### config.mk
export PLATFORM = ihp-sg13g2
export DESIGN_NAME = dmem_arbiter_flat
export DESIGN_NICKNAME = d
export VERILOG_FILES = /design/src/rtl/dmem_arbiter_if.sv /design/src/rtl/dmem_arbiter.sv /design/src/flat_wrapper.sv
export SDC_FILE = /design/constraint.sdc
export NUM_CORES = 1
export LEC_CHECK = 0
export CAP_MARGIN = 20
export CORE_MARGIN = 20
export CORE_UTILIZATION = 65
export CTS_BUF_LIST = sg13g2_buf_4 sg13g2_buf_8
export DETAILED_ROUTE_END_ITERATION = 16
export DONT_BUFFER_PORTS = 1
export PLACE_DENSITY = 0.84
export SYNTH_ARGS = -nofsm -noshare
export SYNTH_HDL_FRONTEND = slang
export SYNTH_SLANG_ARGS = --single-unit
### constraint.sdc
create_clock -name i_clk -period 1.1 [get_ports i_clk]
set_input_delay 0.22 -clock i_clk [delete_from_list [all_inputs] [get_ports i_clk]]
set_output_delay 0.22 -clock i_clk [all_outputs]
set_load 0.005 [all_outputs]
### src/rtl/dmem_arbiter_if.sv
// Purpose : bundle of the two requester ports and the data-memory command/return path.
// Latency : n/a (wires only).
// Backpressure: requesters hold their request until the grant pulse; no other stall.
//
// Ports (by modport):
//   slave  - arbiter view: samples requests and memory read data, drives grants,
//            read-valid pulses, shared read data and the memory command.
//   master - requester/memory view: the mirror image of slave.
interface dmem_arbiter_if #(
  parameter int DW = 32,
  parameter int AW = 32
);
  logic          i_req0;
  logic          i_req1;
  logic          i_wen0;
  logic          i_wen1;
  logic [AW-1:0] i_addr0;
  logic [AW-1:0] i_addr1;
  logic [DW-1:0] i_wdata0;
  logic [DW-1:0] i_wdata1;
  logic          o_gnt0;
  logic          o_gnt1;
  logic          o_rvalid0;
  logic          o_rvalid1;
  logic [DW-1:0] o_rdata;
  logic          o_m_wen;
  logic [AW-1:0] o_m_addr;
  logic [DW-1:0] o_m_wdata;
  logic [DW-1:0] i_m_rdata;

  modport slave (
    input  i_req0, i_req1, i_wen0, i_wen1, i_addr0, i_addr1, i_wdata0, i_wdata1,
    input  i_m_rdata,
    output o_gnt0, o_gnt1, o_rvalid0, o_rvalid1, o_rdata,
    output o_m_wen, o_m_addr, o_m_wdata
  );

  modport master (
    output i_req0, i_req1, i_wen0, i_wen1, i_addr0, i_addr1, i_wdata0, i_wdata1,
    output i_m_rdata,
    input  o_gnt0, o_gnt1, o_rvalid0, o_rvalid1, o_rdata,
    input  o_m_wen, o_m_addr, o_m_wdata
  );
endinterface

### src/rtl/dmem_arbiter.sv
// Purpose : round-robin arbiter sharing one single-port data memory between core (port 0) and aux loader (port 1).
// Latency : request sampled in IDLE at T, grant + memory command at T+1, read-valid at T+2.
// Backpressure: one access per two cycles; a requester holds req/wen/addr/wdata until it sees its grant.
//
// Ports:
//   i_clk   - single clock, all state on the rising edge.
//   i_rst_n - synchronous active-low reset.
//   bus     - dmem_arbiter_if.slave: requests, grants, read-valid pulses,
//             shared read data (straight from memory) and registered memory command.
module dmem_arbiter #(
  parameter int DW = 32,
  parameter int AW = 32
) (
  input  logic           i_clk,
  input  logic           i_rst_n,
  dmem_arbiter_if.slave  bus
);

  typedef enum logic {
    IDLE  = 1'b0,
    ISSUE = 1'b1
  } state_t;

  state_t        state;
  logic          last_gnt1;   // 1 when port 1 won the most recent grant
  logic          pick1;
  logic          gnt0;
  logic          gnt1;
  logic          rvalid0;
  logic          rvalid1;
  logic          m_wen;
  logic [AW-1:0] m_addr;
  logic [DW-1:0] m_wdata;

  // Port 1 wins when it is alone, or when both ask and port 0 was served last.
  always_comb begin
    pick1 = bus.i_req1 & (~bus.i_req0 | ~last_gnt1);
  end

  always_ff @(posedge i_clk) begin
    if (!i_rst_n) begin
      state     <= IDLE;
      last_gnt1 <= 1'b1;      // port 0 has priority out of reset
      gnt0      <= 1'b0;
      gnt1      <= 1'b0;
      rvalid0   <= 1'b0;
      rvalid1   <= 1'b0;
      m_wen     <= 1'b0;
      m_addr    <= '0;
      m_wdata   <= '0;
    end else begin
      // Grants, read-valids and the write strobe are single-cycle pulses;
      // address and write data hold their last value.
      gnt0    <= 1'b0;
      gnt1    <= 1'b0;
      rvalid0 <= 1'b0;
      rvalid1 <= 1'b0;
      m_wen   <= 1'b0;
      case (state)
        IDLE: begin
          if (bus.i_req0 || bus.i_req1) begin
            state     <= ISSUE;
            last_gnt1 <= pick1;
            gnt0      <= ~pick1;
            gnt1      <= pick1;
            m_wen     <= pick1 ? bus.i_wen1   : bus.i_wen0;
            m_addr    <= pick1 ? bus.i_addr1  : bus.i_addr0;
            m_wdata   <= pick1 ? bus.i_wdata1 : bus.i_wdata0;
          end
        end
        ISSUE: begin
          // Memory returns data one cycle after the address, so the read-valid
          // lands in the IDLE cycle that follows; writes produce none.
          rvalid0 <= gnt0 & ~m_wen;
          rvalid1 <= gnt1 & ~m_wen;
          state   <= IDLE;
        end
        default: state <= IDLE;
      endcase
    end
  end

  assign bus.o_gnt0    = gnt0;
  assign bus.o_gnt1    = gnt1;
  assign bus.o_rvalid0 = rvalid0;
  assign bus.o_rvalid1 = rvalid1;
  assign bus.o_m_wen   = m_wen;
  assign bus.o_m_addr  = m_addr;
  assign bus.o_m_wdata = m_wdata;
  assign bus.o_rdata   = bus.i_m_rdata;

endmodule

### src/flat_wrapper.sv
// flat-port wrapper written by rule: the top's interface ports become plain ports
module dmem_arbiter_flat 
#(
  parameter int DW = 32,
  parameter int AW = 32
)
  (i_clk, i_rst_n, bus_i_req0, bus_i_req1, bus_i_wen0, bus_i_wen1, bus_i_addr0, bus_i_addr1, bus_i_wdata0, bus_i_wdata1, bus_i_m_rdata, bus_o_gnt0, bus_o_gnt1, bus_o_rvalid0, bus_o_rvalid1, bus_o_rdata, bus_o_m_wen, bus_o_m_addr, bus_o_m_wdata);
  dmem_arbiter_if #(.DW(DW), .AW(AW)) bus_i ();
  input  logic i_clk;
  input  logic i_rst_n;
  input wire logic [$bits(bus_i.i_req0)-1:0] bus_i_req0;
  input wire logic [$bits(bus_i.i_req1)-1:0] bus_i_req1;
  input wire logic [$bits(bus_i.i_wen0)-1:0] bus_i_wen0;
  input wire logic [$bits(bus_i.i_wen1)-1:0] bus_i_wen1;
  input wire logic [$bits(bus_i.i_addr0)-1:0] bus_i_addr0;
  input wire logic [$bits(bus_i.i_addr1)-1:0] bus_i_addr1;
  input wire logic [$bits(bus_i.i_wdata0)-1:0] bus_i_wdata0;
  input wire logic [$bits(bus_i.i_wdata1)-1:0] bus_i_wdata1;
  input wire logic [$bits(bus_i.i_m_rdata)-1:0] bus_i_m_rdata;
  output wire logic [$bits(bus_i.o_gnt0)-1:0] bus_o_gnt0;
  output wire logic [$bits(bus_i.o_gnt1)-1:0] bus_o_gnt1;
  output wire logic [$bits(bus_i.o_rvalid0)-1:0] bus_o_rvalid0;
  output wire logic [$bits(bus_i.o_rvalid1)-1:0] bus_o_rvalid1;
  output wire logic [$bits(bus_i.o_rdata)-1:0] bus_o_rdata;
  output wire logic [$bits(bus_i.o_m_wen)-1:0] bus_o_m_wen;
  output wire logic [$bits(bus_i.o_m_addr)-1:0] bus_o_m_addr;
  output wire logic [$bits(bus_i.o_m_wdata)-1:0] bus_o_m_wdata;
  assign bus_i.i_req0 = bus_i_req0;
  assign bus_i.i_req1 = bus_i_req1;
  assign bus_i.i_wen0 = bus_i_wen0;
  assign bus_i.i_wen1 = bus_i_wen1;
  assign bus_i.i_addr0 = bus_i_addr0;
  assign bus_i.i_addr1 = bus_i_addr1;
  assign bus_i.i_wdata0 = bus_i_wdata0;
  assign bus_i.i_wdata1 = bus_i_wdata1;
  assign bus_i.i_m_rdata = bus_i_m_rdata;
  assign bus_o_gnt0 = bus_i.o_gnt0;
  assign bus_o_gnt1 = bus_i.o_gnt1;
  assign bus_o_rvalid0 = bus_i.o_rvalid0;
  assign bus_o_rvalid1 = bus_i.o_rvalid1;
  assign bus_o_rdata = bus_i.o_rdata;
  assign bus_o_m_wen = bus_i.o_m_wen;
  assign bus_o_m_addr = bus_i.o_m_addr;
  assign bus_o_m_wdata = bus_i.o_m_wdata;
  dmem_arbiter #(.DW(DW), .AW(AW)) u_core (.i_clk(i_clk), .i_rst_n(i_rst_n), .bus(bus_i));
endmodule
=== Yosys cells after proc, flatten, opt, wreduce, memory -nomap -nowiden ===
Index checks and enable logic that the tools add are counted.

* Mux-type cells: 5
* Bitwise logic cells: 11
* Reduce and logical (&&, ||, !) cells: 4

{| class="wikitable"
|+ Operators by type and width
! operator !! number
|-
| $mux 32 || 2
|-
| $not 1->1 || 7
|-
| $reduce_and 2->1 || 2
|-
| $and 1x1->1 || 3
|-
| $reduce_or 3->1 || 1
|-
| $mux 1 || 2
|-
| $pmux 1 s2 || 1
|-
| $logic_or 1x1->1 || 1
|-
| $or 1x1->1 || 1
|}

* Register bits: 71
* Input port bits: 166
* Output and inout bits: 101
* Logic and storage cells: 29

=== Logic depth before layout (Yosys ltp) ===
* Depth after elaboration: 4
* Gate-level depth with buffers: 7
* Mapped depth without buffers: 3

=== Least setup slack after synthesis ===
Ideal clock, no wire load.

* Path type: input -> register
* Start point: input port i_rst_n
* End point: register u_core.m_addr[0], in the netlist u_core.bus.o_m_addr[0]
* Setup time: 119 ps
* Arrival time: 761 ps
* Required time: 981 ps
* Setup slack: 220 ps
* Stages: 7
* Path buffers: 4
* Cells stage by stage: buf_8 nand3b_1 buf_4 buf_16 buf_16 or3_1 nand3_1

{| class="wikitable"
|+ RTL lines
! what !! RTL line !! source
|-
| start: declaration || flat_wrapper.sv:10 || <nowiki>input logic i_rst_n;</nowiki>
|-
| end signal: assignment || dmem_arbiter.sv:67 || <nowiki>m_addr <= pick1 ? bus.i_addr1 : bus.i_addr0;</nowiki>
|-
| end: declaration || dmem_arbiter.sv:32 || <nowiki>logic [AW-1:0] m_addr;</nowiki>
|}

=== Worst setup path after layout ===
* Start point: register u_core.state
* End point: register u_core.m_addr[31], in the netlist u_core.bus.o_m_addr[31]

* Word-level cells in the longest chain between the ends: 2

{| class="wikitable"
|+ RTL lines
! what !! RTL line !! source
|-
| start: declaration || dmem_arbiter.sv:24 || <nowiki>state_t state;</nowiki>
|-
| start signal: assignment || dmem_arbiter.sv:42 || <nowiki>state <= IDLE;</nowiki>
|-
| start signal: assignment || dmem_arbiter.sv:62 || <nowiki>state <= ISSUE;</nowiki>
|-
| start signal: assignment || dmem_arbiter.sv:76 || <nowiki>state <= IDLE;</nowiki>
|-
| $not 1->1 || - ||
|-
| $reduce_and 2->1 (no source line) || - ||
|}

No other way between the ends.
A chain may end at the register's enable or synchronous reset.

==> results summary <==
The run finished, with violations left. The final reports fail on fanout limit. The number of fill cells is 648. The Metal3 routed wirelength is 8090 um. The cell count after synthesis is 625.

Setup repair after global routing left no endpoint under its margin. The combinational family with the most area after synthesis is simple AND/OR/NAND/NOR gates. The die span in x is 157 um. The achievable frequency is 0.980 GHz. The fraction of layout cells with a size suffix above 1 came out at 5.52%. Leaving out fill and tap cells, the most frequent cell in the layout is sg13g2_inv_1. The routed design uses 548 um of Metal4 wire. The multiplexer area fraction after synthesis is 0%.

The worst hold path belongs to the class in -> reg. The worst setup path is launched from a flip-flop. The flip-flop and latch area came out at 3480 um2. The final layout contains 866 nets. The final count of hold timing violations is 0. The final weighted congestion in routability-driven placement is 0.568. The wire length of the first global-routing pass is 28900 um. The maximum number of pins on one net before global-route repair came out at 69.

The share of the yosys chip area belonging to registers came out at 39.3%. The number of max-fanout violations in the final report is 1. TritonCTS built the clock tree. The starting density of the core came out at 67.1%. The arrival time of data at the critical path endpoint came out at 1.23 ns. The total power divided by cell area came out at 675 nW/um2. The aggregate global routing overflow came out at 0. The clock transition at the register clock pins on the worst setup and hold paths after CTS came out at 0.03 ns.

The post-route core utilization came out at 70.6%. After detailed routing, the average wire length per cell comes to 27.7 um. The core area came out at 13200 um2.

The mean instance size in the synthesized netlist came out at 14.1 um2. The clock period minus final worst setup slack is 1.02 ns. The simple-gate portion of the synthesized area is 33.1%. Setup total negative slack on the finished layout was measured at 0 ns.

The pin slew with the least headroom to its limit came out at 0.193 ns. The initial antenna violation count is 0. The post-detailed-placement half-perimeter wirelength came out at 16000 um.

After layout, the worst setup slack is 0.0800 ns. The maximum level of the CTS H-tree came out at 4. The layout-stage area growth over the synthesis result came out at 5.15%. The endpoint class of the critical path is a flip-flop. The cell sitting at the root of the clock tree is a sg13g2_buf_4.

The initial DRC count is 200. The post-route clock period utilization is 92.7%. The count of pins over their slew limit is 0. For the final database, setup skew stands at 0.00451 ns. The die outline area came out at 24500 um2. Wires add up to 19600 um. The number of inserted diodes is 0.

The global router's overall resource usage is 10.7%. The number of setup violations in the final report is 0. The number of max-cap violations came out at 0. In the routed layout, each cell is associated on average with a via count of 5.73.

The first detailed-routing pass ran for 4 iterations. The area fraction in compound gates after synthesis came out at 6.81%. The deepest clock path buffer count is 2. The residual antenna-violating net count after detailed routing came out at 0.

In this run the tightest slew margin relative to its limit is 92.3%. The post-place instance area is 8840 um2. The total of flip-flops plus latches after synthesis is 71. The initialized floorplan defines 30 standard-cell rows. The completed layout was analyzed and its total power is 6270 uW.

The insertion delay of the later-clocked pin in the worst-skew pair is 0.33 ns. Summing over every cut layer, the via total after detailed routing is 4049. The number of I/O port buffers is 0. The placement-stage worst setup slack is 0.0726 ns. The xor/xnor share of the synthesized area is 0%.

Across the VDD grid, the largest voltage drop is 0.0105 V. The area of combinational cells with multiple inputs is 3530 um2. The worst setup path is of the reg -> reg kind. The leakage power is 0.292 uW. Of all nets on the critical path, the largest fanout is 8. The detailed-route DRC error count came out at 0.

The count of yosys warnings during synthesis is 1. In the layout the commonest cells are sg13g2_inv_1, sg13g2_or3_1, sg13g2_dfrbpq_1, sg13g2_tiehi, sg13g2_and2_1. The synthesized netlist occupies a cell area of 8840 um2. The number of library cell types mapped by synthesis is 19.

In the final routing, the length of wire on Metal2 measures 10900 um. Across the placement rows, the number of tap cells is 0. The clock buffer count from CTS came out at 17.

The number of global-route vias before repair is 4058. The required time of the critical path is 1.31 ns. The die height is 157 um.

The TritonCTS sink count is 71. The number of primary I/O pins came out at 267. The total non-filler cell area in the finished layout is 9300 um2.
-- per-layer routing --
layer | track usage, % | part of all wire (%)
Metal2 | 29.0 | 56
Metal3 | 15.1 | 41
Metal5 | 0 | 0
Metal4 | 0.360 | 2.8
-- final timing paths --
| kind | start | to | slack (ns) | cells after the start |
|---|---|---|---|---|
| setup / recovery | u_core.state | u_core.bus.o_m_addr[31] | 0.08 | 5 |
| hold reg to reg | u_core.bus.o_gnt0 | u_core.bus.o_rvalid0 | 0.29 | 1 |
| setup reg to reg | u_core.state | u_core.bus.o_m_addr[31] | 0.08 | 5 |
| hold / removal | i_rst_n | u_core.state | 0.005 | 2 |
-- cell type report --
class	instances	share of cell area (%)
flip-flops and latches	71	37.4
tie cells	71	5.54
clock inverters	9	0.527
multi-input cells	336	38.0
inverters	131	7.67
clock buffers	17	4.22
repair buffers	72	6.67
-- timing repair --
item / CTS / global route
endpoints found under the hold margin: 0 / 1
setup buffers: 0 / 0
hold buffers: 0 / 1
gates resized for setup: 0 / 1
endpoints found under the setup margin: 0 / 2
-- power by group --
part	switching [uW]	internal, uW
Combinational	317	233
Sequential	111	3760
Clock	731	1120
Total	1160	5110
-- cell usage after synthesis, drive strengths merged --
library cell / n / area, um2
nand3b: 2 / 25.4
inv: 131 / 713
buf: 86 / 1110
nor2b: 3 / 30.8
nand3: 64 / 581
nor3: 3 / 27.2
o21ai: 65 / 590
a21o: 1 / 12.7
and2: 67 / 608
nor2: 3 / 29.0
tiehi: 1 / 7.26
or3: 128 / 1630
dfrbpq: 71 / 3480
-- metrics by stage --
step / std cells / hold slack (ns)
floorplan: 695 / 0.263
global placement: 680 / 0.283
detailed placement: 680 / 0.293
CTS: 706 / 0.00442
global route: 707 / 0.0141
finish: 707 / 0.00474
-- worst max-delay path, stage by stage (launching register included) --
cell and delay, ns:
sg13g2_dfrbpq_1 0.20, sg13g2_nand3b_1 0.16, sg13g2_buf_1 0.17, sg13g2_buf_1 0.16, sg13g2_or3_1 0.16, sg13g2_nand3_1 0.05
-- cell families (layout without fill, tap and decap cells) --
kind of cell | Yosys count | count (layout)
compound gates | 66 | 66
buf+inv | 217 | 229
flops | 71 | 71
other cells | 1 | 71
simple gates | 270 | 270
Note: power is estimated with default switching activity, not from simulation.
